<file path="config.mk">
export PLATFORM = ihp-sg13g2
export DESIGN_NAME = master_system
export DESIGN_NICKNAME = d
export VERILOG_FILES = /design/src/rtl/master_system.sv
export SDC_FILE = /design/constraint.sdc
export NUM_CORES = 1
export LEC_CHECK = 0
export BUFFER_PORTS_ARGS = -buffer_cell sg13g2_buf_2
export CORE_MARGIN = 20
export CORE_UTILIZATION = 40
export CTS_CLUSTER_DIAMETER = 200
export DETAILED_ROUTE_END_ITERATION = 8
export PLACE_DENSITY = 0.58
export SETUP_SLACK_MARGIN = 0.1
export SYNTH_ARGS = -nofsm -noshare
export SYNTH_HDL_FRONTEND = slang
export SYNTH_SLANG_ARGS = --single-unit
</file>
<file path="constraint.sdc">
create_clock -name clk -period 3.1 [get_ports clk]
set_clock_uncertainty 0.15 [all_clocks]
set_input_delay 0.62 -clock clk [delete_from_list [all_inputs] [get_ports clk]]
set_output_delay 0.62 -clock clk [all_outputs]
set_load 0.05 [all_outputs]
</file>
<file path="src/rtl/master_system.sv">
`default_nettype none
// ============================================================================
// Module      : master_system
// Description : WIDTH-bit accumulator datapath. A combinational ALU combines
//               operands A and B under a 4-bit opcode. When load_acc is high,
//               the rising clock edge captures the result, the carry/borrow
//               and the zero flag into the accumulator.
//               Optional build macro SAT_ARITH_EN: add/increment clamp to
//               all-ones on carry, and subtract/decrement clamp to zero on
//               borrow. CarryOut is unaffected by the macro.
// Revision    : 1.0 - initial release
// ============================================================================
module master_system #(
  parameter int WIDTH = 8
) (
  input  logic             clk,
  input  logic             clb,
  input  logic             load_acc,
  input  logic [WIDTH-1:0] A,
  input  logic [WIDTH-1:0] B,
  input  logic [3:0]       ALU_Sel,
  output logic [WIDTH-1:0] acc_out,
  output logic             CarryOut,
  output logic             Z
);

  // Opcode map
  localparam logic [3:0] c_OP_PASS_A = 4'b0000;
  localparam logic [3:0] c_OP_ADD    = 4'b0001;
  localparam logic [3:0] c_OP_SUB    = 4'b0010;
  localparam logic [3:0] c_OP_NOR    = 4'b0011;
  localparam logic [3:0] c_OP_AND    = 4'b0100;
  localparam logic [3:0] c_OP_OR     = 4'b0101;
  localparam logic [3:0] c_OP_EQ     = 4'b0110;
  localparam logic [3:0] c_OP_XOR    = 4'b0111;
  localparam logic [3:0] c_OP_LT     = 4'b1000;
  localparam logic [3:0] c_OP_GT     = 4'b1001;
  localparam logic [3:0] c_OP_NOT_A  = 4'b1010;
  localparam logic [3:0] c_OP_SHL    = 4'b1011;
  localparam logic [3:0] c_OP_SHR    = 4'b1100;
  localparam logic [3:0] c_OP_INC    = 4'b1101;
  localparam logic [3:0] c_OP_DEC    = 4'b1110;
  localparam logic [3:0] c_OP_PASS_B = 4'b1111;

  localparam logic [WIDTH:0]   c_ONE_EXT  = (WIDTH+1)'(1);
  localparam logic [WIDTH-1:0] c_ZERO     = '0;
  localparam logic [WIDTH-1:0] c_ALL_ONES = '1;
  localparam logic [WIDTH-2:0] c_PAD      = '0;

  // One extra bit on each arithmetic path: it holds the carry for add/inc
  // and goes high on borrow for sub/dec (the unsigned difference wraps).
  logic [WIDTH:0]   w_add;
  logic [WIDTH:0]   w_sub;
  logic [WIDTH:0]   w_inc;
  logic [WIDTH:0]   w_dec;
  logic [WIDTH-1:0] w_res;
  logic             w_carry;

  logic [WIDTH-1:0] acc_d,   acc_q;
  logic             carry_d, carry_q;
  logic             zero_d,  zero_q;

  // Extended-width arithmetic shared by the ALU cases below
  always_comb begin
    w_add = {1'b0, A} + {1'b0, B};
    w_sub = {1'b0, A} - {1'b0, B};
    w_inc = {1'b0, A} + c_ONE_EXT;
    w_dec = {1'b0, A} - c_ONE_EXT;
  end

  // ALU: result and carry/borrow selected by opcode; illegal opcodes pass A
  always_comb begin
    w_res   = A;
    w_carry = 1'b0;
    case (ALU_Sel)
      c_OP_PASS_A: w_res = A;
      c_OP_ADD: begin
        w_res   = w_add[WIDTH-1:0];
        w_carry = w_add[WIDTH];
`ifdef SAT_ARITH_EN
        if (w_add[WIDTH]) w_res = c_ALL_ONES;
`endif
      end
      c_OP_SUB: begin
        w_res   = w_sub[WIDTH-1:0];
        w_carry = w_sub[WIDTH];
`ifdef SAT_ARITH_EN
        if (w_sub[WIDTH]) w_res = c_ZERO;
`endif
      end
      c_OP_NOR:    w_res = ~(A | B);
      c_OP_AND:    w_res = A & B;
      c_OP_OR:     w_res = A | B;
      c_OP_EQ:     w_res = {c_PAD, (A == B)};
      c_OP_XOR:    w_res = A ^ B;
      c_OP_LT:     w_res = {c_PAD, (A < B)};
      c_OP_GT:     w_res = {c_PAD, (A > B)};
      c_OP_NOT_A:  w_res = ~A;
      c_OP_SHL: begin
        w_res   = {A[WIDTH-2:0], 1'b0};
        w_carry = A[WIDTH-1];
      end
      c_OP_SHR: begin
        w_res   = {1'b0, A[WIDTH-1:1]};
        w_carry = A[0];
      end
      c_OP_INC: begin
        w_res   = w_inc[WIDTH-1:0];
        w_carry = w_inc[WIDTH];
`ifdef SAT_ARITH_EN
        if (w_inc[WIDTH]) w_res = c_ALL_ONES;
`endif
      end
      c_OP_DEC: begin
        w_res   = w_dec[WIDTH-1:0];
        w_carry = w_dec[WIDTH];
`ifdef SAT_ARITH_EN
        if (w_dec[WIDTH]) w_res = c_ZERO;
`endif
      end
      c_OP_PASS_B: w_res = B;
      default: begin
        w_res   = A;
        w_carry = 1'b0;
      end
    endcase
  end

  // Next accumulator state: capture the ALU output on load, otherwise hold
  always_comb begin
    acc_d   = acc_q;
    carry_d = carry_q;
    zero_d  = zero_q;
    if (load_acc) begin
      acc_d   = w_res;
      carry_d = w_carry;
      zero_d  = (w_res == c_ZERO);
    end
  end

  // Accumulator register; the clear-bar input takes priority over load
  always_ff @(posedge clk) begin
    if (!clb) begin
      acc_q   <= c_ZERO;
      carry_q <= 1'b0;
      zero_q  <= 1'b1;
    end else begin
      acc_q   <= acc_d;
      carry_q <= carry_d;
      zero_q  <= zero_d;
    end
  end

  assign acc_out  = acc_q;
  assign CarryOut = carry_q;
  assign Z        = zero_q;

endmodule
`default_nettype wire

</file>
==> impl_metrics.csv, run 1 <==
group,metric,value,unit
status,status,"finished clean",
clock_network,path_clk_slew,40,ps
clock_network,postCtsSetupBuffers,0,
final_layout,layout.cells.non_filler,465,
grt,antenna_found_initial,0,
worst_setup_path,slowest_delay,330,ps
grt,grt_pass1_wl,19300,um
timing,tightest_slew,426,ps
detailed_routing,viasPerCell,6.74,
worst_setup_path,arrival,2300,ps
yosys,ys_ff_latch,10,
worst_setup_path,path_common_cell,"a221oi_1",
final_layout,drive_above_1_share,11.2,%
clock_network,numCtsBuffers,3,
worst_setup_path,path_max_fanout,8,
yosys,syn-cell-area,4860,sq um
grt,grt_pass1_vias,3065,
worst_setup_path,timing.rr.end,"Z",
final_layout,layout-area-overhead-vs-synth,1.01,%
yosys,synth_top_area_share,10.1,%
clock_network,cts_resized,0,
detailed_routing,wl,12100,um
yosys,synth_area_per_cell,11.5,sq um
worst_setup_path,end_kind,"flop",
grt,grt_max_degree,9,
worst_hold_path,timing.hold.worst_path_depth,2,
worst_setup_path,slowest_stage,"nor4_2",
clock_network,cts_hold_buf,0,
detailed_routing,drt_iter0_drc,222,
clock_network,cts-root-buf,"buf_4",
detailed_routing,dr.pass1.iters,4,
timing,max-slew-margin-rel,83.0,%
clock_network,insertion_delay,170,ps
detailed_routing,dr_wl_metal3,5530,um
detailed_routing,wl_metal4,722,um
yosys,synth_commonest_cells,"45 x o21ai_1, 39 x nand2_1, 37 x nor2_1, 34 x a21oi_1",
detailed_routing,ant_nets,0,
worst_hold_path,hold_class,"reg -> reg",
grt,grt_overflow,0,
die,num_io_pins,33,
die,die_w,150,um
power,powerDensity,102,nW/um^2
die,die_h,150,um
worst_setup_path,required,3000,ps
worst_setup_path,crit_chain,"buf_2, buf_1, and2_2, a221oi_1, nor4_2, a21oi_1, nor2_2, mux2_1, a221oi_1, and4_1, a21o_1",
yosys,synth.most_common_cell,"o21ai_1",
timing,drv_fanout,0,
final_layout,antenna_cells,0,
clock_network,tritoncts,"done",
timing,report.final.slew_viol_count,0,
clock_network,clk_path_buf_depth,2,
yosys,ys_seq_area_share,10.1,%
power,leakagePower,428,nW
yosys,yosysWarningCount,1,
worst_hold_path,min_from,"acc_out[4]",
clock_network,cts_sinks,10,
timing,period_minus_slack,2400,ps
yosys,synth_top_flop_cell,"dfrbpq_1",
grt,grt.total_usage,7.33,%
detailed_routing,wire_per_inst,26.1,um
timing,rsz0062_at_grt,"no",
flow_run,cap_violations,0,
timing,setup_viol,0,
yosys,synth.distinct_cells,42,
timing,post-route-period-util,77.4,%
timing,holdWs,158,ps
timing,setup_tns,0,ps
clock_network,h-tree-depth,1,
placement,dp_cells,462,
worst_setup_path,crit_buf_inv,2,
yosys,yosysTopAreaCell,"dfrbpq_1",
worst_setup_path,path_depth,11,
detailed_routing,metal2_length,5880,um
worst_setup_path,critPathLaunchType,"input port",
yosys,synthTopCellsByArea,"dfrbpq_1 10%, o21ai_1 8.4%, a21oi_1 6.3%",
worst_setup_path,critPathTopFamily,"simple AND/OR/NAND/NOR gates",
worst_hold_path,holdPathEnd,"acc_out[4]",
die,num_rows,28,
yosys,syn_inst,422,
worst_setup_path,critPathKind,"in -> reg",
timing,finalHoldViolCount,0,
worst_setup_path,r2r_cells,2,
worst_setup_path,r2r_start,"Z",
power,totalPowerFinal,0.000502,W
placement,place.detailed.hpwl,10100,um
detailed_routing,drc,0,
worst_setup_path,reg2reg_slack,2440,ps
power,ir_drop,0.00135,V
die,core-area,11600,sq um
timing,clock.fmax,417,MHz
placement,gp_congestion,0.488,
placement,port_buffers,32,
die,start_util,41.8,%
detailed_routing,route.vias.total,3136,
die,die_area,22600,sq um
die,taps,0,
final_layout,fin_nets,490,
## state kept, by name (all words and copies together), names as in the netlist
register	flops
acc_out	8
Z	1
CarryOut	1
## layout by cell type, fill, tap and decap left out, types with 14 or more instances in the layout
| master | synthesis | final |
|---|---|---|
| nand2_1 | 39 | 39 |
| buf_1 | 9 | 45 |
| a221oi_1 | 15 | 15 |
| buf_2 | 12 | 32 |
| inv_1 | 14 | 14 |
| o21ai_1 | 45 | 45 |
| a21oi_1 | 34 | 34 |
| nand3_1 | 21 | 21 |
| and2_1 | 14 | 14 |
| nand2b_1 | 17 | 17 |
| a22oi_1 | 21 | 21 |
| nor2_1 | 37 | 37 |
## per-layer routing
metal	GRT usage, %	part of all wire, %	vias up
Metal5	0	0.16	-
Metal4	0	5.9	2
Metal2	18.1	48	1438
Metal3	11.9	46	118
Metal1	-	-	1578
## worst max-delay path by stage
stage               from  to
global placement    A[0]   Z
CTS                 A[0]   Z
detailed placement  A[0]   Z
global route        A[0]   Z
floorplan           A[1]   Z
finish              A[0]   Z
## report_power, final
part	switching (W)	internal [W]
registers	0.00000319	0.000185
logic	0.000156	0.0000939
clock network	0.0000276	0.0000355
## cell families (layout without fill, tap and decap cells)
| kind of cell | after synthesis | after routing | synth area share, % |
|---|---|---|---|
| and+or+nand+nor | 196 | 196 | 37.1 |
| AOI/OAI and AO/OA | 126 | 126 | 26.9 |
| other | 1 | 10 | 0.149 |
| DFF | 10 | 10 | 10.1 |
| xor gates and xnor gates | 17 | 17 | 5.08 |
| buffers and inverters | 62 | 96 | 15.8 |
| muxes | 10 | 10 | 4.97 |
## per-stage QoR
| step | instance area [sq um] | util, % | setup WS [ps] |
|---|---|---|---|
| 6_report | 4910 | 42.2 | 700 |
| 5_1_grt | 4910 | 42.2 | 617 |
| 4_1_cts | 4910 | 42.2 | 745 |
| 3_5_place_dp | 4870 | 41.8 | 571 |
| 3_3_place_gp | 4870 | 41.8 | 601 |
| 2_1_floorplan | 4930 | - | 912 |
## tightest hold or removal path: stages, from the launching register on
cell      delay (ps)
dfrbpq_1         180
nand2_1           40
a21oi_1           60
## layout make-up
cell class,count,area (sq um)
fillers,801,6720
multi-input cells,349,3600
clock buffers,3,43.5
repair buffers,77,617
inverters,16,90.7
tie cells,10,72.6
flip-flops and latches,10,490
Power figures use the tool's default switching activity.
==> run 2, diff against run 1 <==
clock period = 2.5 ns   (was 3.1 ns; I/O delays follow)
==> impl_metrics.csv, run 2 (synthesis gave the netlist of run 1 again) <==
group,metric,value,unit
worst_setup_path,end_kind,"flop",
final_layout,most-common-layout-cells,"52 x buf_1, 45 x o21ai_1, 39 x nand2_1, 37 x nor2_1, 35 x buf_2",
die,core-area,11600,sq um
power,powerDensity,126,nW/um^2
worst_hold_path,holdPathEnd,"acc_out[4]",
detailed_routing,drc,0,
detailed_routing,wire_per_inst,25.7,um
power,combPwrFrac,50.4,%
timing,holdWs,156,ps
clock_network,numCtsBuffers,3,
die,num_rows,28,
timing,setup_tns,0,ps
clock_network,cts_hold_buf,0,
final_layout,fin_area,4990,sq um
power,p_seq_share,37.1,%
final_layout,layout.cells.non_filler,475,
timing,clock.fmax,442,MHz
detailed_routing,dr.pass1.iters,5,
clock_network,insertion_delay,170,ps
timing,finalHoldViolCount,0,
grt,antenna_found_initial,0,
timing,drv_fanout,0,
worst_setup_path,r2r_start,"Z",
clock_network,cts_sinks,10,
worst_hold_path,min_from,"acc_out[4]",
die,start_util,41.8,%
worst_setup_path,critPathLaunchType,"input port",
final_layout,drive_above_1_share,11.6,%
grt,grt_pass1_wl,19500,um
timing,period_minus_slack,2260,ps
worst_setup_path,reg2reg_slack,1850,ps
power,p_clk_share,12.5,%
placement,gp_congestion,0.491,
detailed_routing,metal2_length,6410,um
placement,dp_cells,472,
final_layout,n_fill_cell,794,
clock_network,cts_resized,0,
worst_hold_path,hold_class,"reg -> reg",
timing,rsz0062_at_grt,"no",
detailed_routing,viasPerCell,6.71,
clock_network,h-tree-depth,1,
timing,post-route-period-util,90.5,%
worst_setup_path,crit_path_start,"A[2]",
flow_run,cap_violations,0,
detailed_routing,drt_iter0_drc,216,
detailed_routing,dr_wl_metal3,5350,um
final_layout,antenna_cells,0,
timing,tightest_slew,399,ps
grt,grt_overflow,0,
detailed_routing,wl,12200,um
power,switchingPower,0.000235,W
grt,grt.total_usage,7.29,%
grt,grt_max_degree,9,
die,die_w,150,um
clock_network,clk_path_buf_depth,2,
detailed_routing,wl_metal4,436,um
power,internal_power,0.000394,W
final_layout,final_common_cell,"buf_1",
placement,port_buffers,32,
worst_setup_path,r2r_cells,2,
die,num_io_pins,33,
grt,grt_pass1_vias,3100,
clock_network,tritoncts,"done",
worst_setup_path,path_max_fanout,8,
clock_network,cts-root-buf,"buf_4",
status,status,"finished clean",
worst_setup_path,arrival,2160,ps
detailed_routing,route.vias.total,3186,
die,die_area,22600,sq um
worst_setup_path,required,2400,ps
power,ir_drop,0.00150,V
timing,max-slew-margin-rel,84.1,%
clock_network,postCtsSetupBuffers,0,
worst_setup_path,critPathKind,"in -> reg",
placement,place_area,4940,sq um
power,leakagePower,425,nW
worst_hold_path,timing.hold.worst_path_depth,2,
power,p_sw_share,37.3,%
die,die_h,150,um
timing,setup_viol,0,
clock_network,path_clk_slew,40,ps
placement,place.detailed.hpwl,10100,um
detailed_routing,ant_nets,0,
die,taps,0,
final_layout,layout-area-overhead-vs-synth,2.61,%
final_layout,fin_nets,500,
final_layout,largest_reg_flops,8,
timing,report.final.slew_viol_count,0,
worst_setup_path,timing.rr.end,"Z",
==> run 2: cell types whose count changed in the layout (fill, tap and decap cells not counted), sizes merged <==
cell | previous run | this run
buf | 80 | 90
==> run 2: worst max-delay path: stages <==
cell,delay (ps)
buf_2,90
buf_1,150
nor4_2,220
and2_2,180
o21ai_1,90
a22oi_1,100
nand3b_1,90
nand4_1,100
nor4_1,290
and4_1,240
a21o_1,100
==> run 2: layout make-up <==
class | count | area [sq um] | area share (%)
Clock buffer | 3 | 43.5 | 0.873
Inverter | 16 | 90.7 | 1.82
Multi-Input combinational cell | 349 | 3600 | 72.1
Sequential cell | 10 | 490 | 9.82
Tie cell | 10 | 72.6 | 1.46
Timing Repair Buffer | 87 | 695 | 13.9
==> run 2: power groups by stage <==
| stage | Sequential (W) | Clock, W | Combinational [W] |
|---|---|---|---|
| global route | 0.000235 | 0.0000879 | 0.000344 |
| detailed placement | 0.000236 | 0 | 0.000313 |
| floorplan | 0.000256 | 0 | 0.000234 |
| finish | 0.000234 | 0.0000788 | 0.000317 |
| CTS | 0.000234 | 0.0000820 | 0.000314 |
| global placement | 0.000236 | 0 | 0.000310 |
==> run 2: worst max-delay path by stage <==
stage	end	slack (ps)	cells after the start
after floorplan	Z	430	11
after global placement	Z	150	11
after detailed placement	Z	90	11
after CTS	Z	260	11
after global routing	Z	170	11
final	Z	240	11
==> run 2: through the flow <==
| step | setup WS, ps | power, W | utilization [%] |
|---|---|---|---|
| 3_5_place_dp | 88.3 | 0.000549 | 42.5 |
| 6_report | 237 | 0.000629 | 42.9 |
| 3_3_place_gp | 152 | 0.000546 | 42.5 |
| 4_1_cts | 263 | 0.000629 | 42.9 |
| 5_1_grt | 167 | 0.000667 | 42.9 |
| 2_1_floorplan | 432 | 0.000490 | - |
==> run 2: layer usage <==
| layer | vias up | part of all wire, % | track usage (%) |
|---|---|---|---|
| Metal1 | 1604 | - | - |
| Metal2 | 1484 | 53 | 18.5 |
| Metal3 | 96 | 44 | 11.5 |
| Metal4 | 2 | 3.6 | 0.0208 |
| Metal5 | - | 0.049 | 0 |
==> run 3, diff against run 2 <==
CORE_UTILIZATION = 62   (was 40)
CTS_CLUSTER_DIAMETER = 150   (was 200)
PLACE_DENSITY = 0.83   (was 0.58)
==> impl_metrics.csv, run 3 (synthesis gave the netlist of run 1 again) <==
group,metric,value,unit
placement,port_buffers,32,
clock_network,clk_path_buf_depth,2,
clock_network,path_clk_slew,40,ps
worst_hold_path,holdPathEnd,"acc_out[4]",
worst_setup_path,r2r_start,"Z",
power,p_sw_share,36.8,%
worst_hold_path,timing.hold.worst_path_depth,2,
die,die_h,129,um
detailed_routing,drc,0,
clock_network,tritoncts,"done",
power,leakagePower,165,nW
final_layout,utilization,67.4,%
worst_setup_path,end_kind,"flop",
detailed_routing,wl,11400,um
die,taps,0,
timing,max-slew-margin-rel,85.8,%
final_layout,largest_reg_flops,8,
power,ir_drop,0.00178,V
final_layout,antenna_cells,0,
clock_network,h-tree-depth,1,
timing,rsz0062_at_grt,"no",
power,p_clk_share,11.9,%
placement,place.detailed.hpwl,9340,um
power,powerDensity,125,nW/um^2
final_layout,final_common_cell,"buf_1",
die,core-area,7340,sq um
power,internal_power,0.000392,W
die,die_w,129,um
placement,gp_congestion,0.515,
status,status,"finished clean",
timing,finalHoldViolCount,0,
detailed_routing,dr.pass1.iters,4,
detailed_routing,route.vias.total,3248,
clock_network,cts_sinks,10,
detailed_routing,viasPerCell,6.91,
die,num_io_pins,33,
worst_setup_path,arrival,2170,ps
timing,setup_tns,0,ps
worst_setup_path,critPathLaunchType,"input port",
grt,grt.total_usage,9.41,%
worst_setup_path,reg2reg_slack,1840,ps
grt,grt_pass1_vias,3100,
grt,grt_max_degree,9,
final_layout,fin_nets,495,
clock_network,cts-root-buf,"buf_4",
power,switchingPower,0.000228,W
flow_run,cap_violations,0,
final_layout,layout-area-overhead-vs-synth,1.90,%
timing,period_minus_slack,2270,ps
detailed_routing,drt_iter0_drc,216,
worst_hold_path,min_from,"acc_out[4]",
worst_setup_path,path_max_fanout,8,
grt,antenna_found_initial,0,
worst_setup_path,critPathKind,"in -> reg",
timing,post-route-period-util,91.0,%
grt,grt_overflow,0,
worst_setup_path,timing.rr.end,"Z",
worst_setup_path,r2r_cells,2,
power,p_seq_share,37.7,%
clock_network,numCtsBuffers,3,
clock_network,cts_resized,0,
worst_hold_path,hold_class,"reg -> reg",
clock_network,postCtsSetupBuffers,0,
worst_setup_path,required,2400,ps
timing,tightest_slew,356,ps
timing,setup_viol,0,
die,die_area,16500,sq um
detailed_routing,wire_per_inst,24.2,um
detailed_routing,ant_nets,0,
timing,report.final.slew_viol_count,0,
grt,grt_pass1_wl,18300,um
timing,drv_fanout,0,
clock_network,insertion_delay,160,ps
final_layout,drive_above_1_share,11.9,%
die,num_rows,22,
final_layout,most-common-layout-cells,"46 x buf_1, 45 x o21ai_1, 39 x nand2_1, 37 x nor2_1, 36 x buf_2",
die,start_util,66.2,%
power,combPwrFrac,50.4,%
timing,clock.fmax,440,MHz
clock_network,cts_hold_buf,0,
run 3: changes by cell type in the layout (fill, tap and decap cells not counted), sizes merged:
| cell | change |
|---|---|
| buf | -5 |
run 3: routing by layer:
metal | part of all wire [%] | vias to the layer above | GRT usage, % | wire length [um]
Metal4 | 8.6 | 6 | 0.144 | 979
Metal5 | 0.33 | - | 0 | 37
Metal2 | 46 | 1444 | 23.4 | 5280
Metal3 | 45 | 210 | 15.1 | 5080
Metal1 | - | 1588 | - | -
run 3: power by group through the flow:
stage	clock network (W)	registers (W)	logic, W
final	0.0000740	0.000234	0.000313
after CTS	0.0000766	0.000234	0.000307
after global placement	0	0.000236	0.000298
after detailed placement	0	0.000236	0.000306
after global routing	0.0000827	0.000235	0.000339
after floorplan	0	0.000256	0.000234
run 3: worst max path at each step:
stage | from | to | slack (ps) | cells after the start
6_report | A[3] | Z | 230 | 11
5_1_grt | A[3] | Z | 100 | 11
3_5_place_dp | A[3] | Z | 90 | 11
2_1_floorplan | A[1] | Z | 430 | 11
3_3_place_gp | A[3] | Z | 140 | 11
4_1_cts | A[3] | Z | 250 | 11
run 3: final cells by class:
class	instances	area (sq um)
Sequential cell	10	490
Clock buffer	3	43.5
Timing Repair Buffer	82	660
Multi-Input combinational cell	349	3600
Fill cell	430	2390
Tie cell	10	72.6
Inverter	16	90.7
run 3: metrics by stage:
stage               setup slack (ps)  cell area [sq um]  hold slack [ps]  power [W]  instances
floorplan                        432               4930              276   0.000490        431
global placement                 137               4910              145   0.000534        467
detailed placement              85.0               4910              158   0.000542        467
CTS                              246               4950              169   0.000618        470
global route                     104               4950              195   0.000656        470
finish                           226               4950              165   0.000621        470
run 3: worst max-delay path, stage by stage:
cell	delay (ps)
buf_2	70
buf_1	170
inv_1	100
nor2_1	190
a21oi_2	170
a21oi_1	110
o21ai_1	80
xor2_1	120
a221oi_1	320
and4_1	230
a21o_1	100
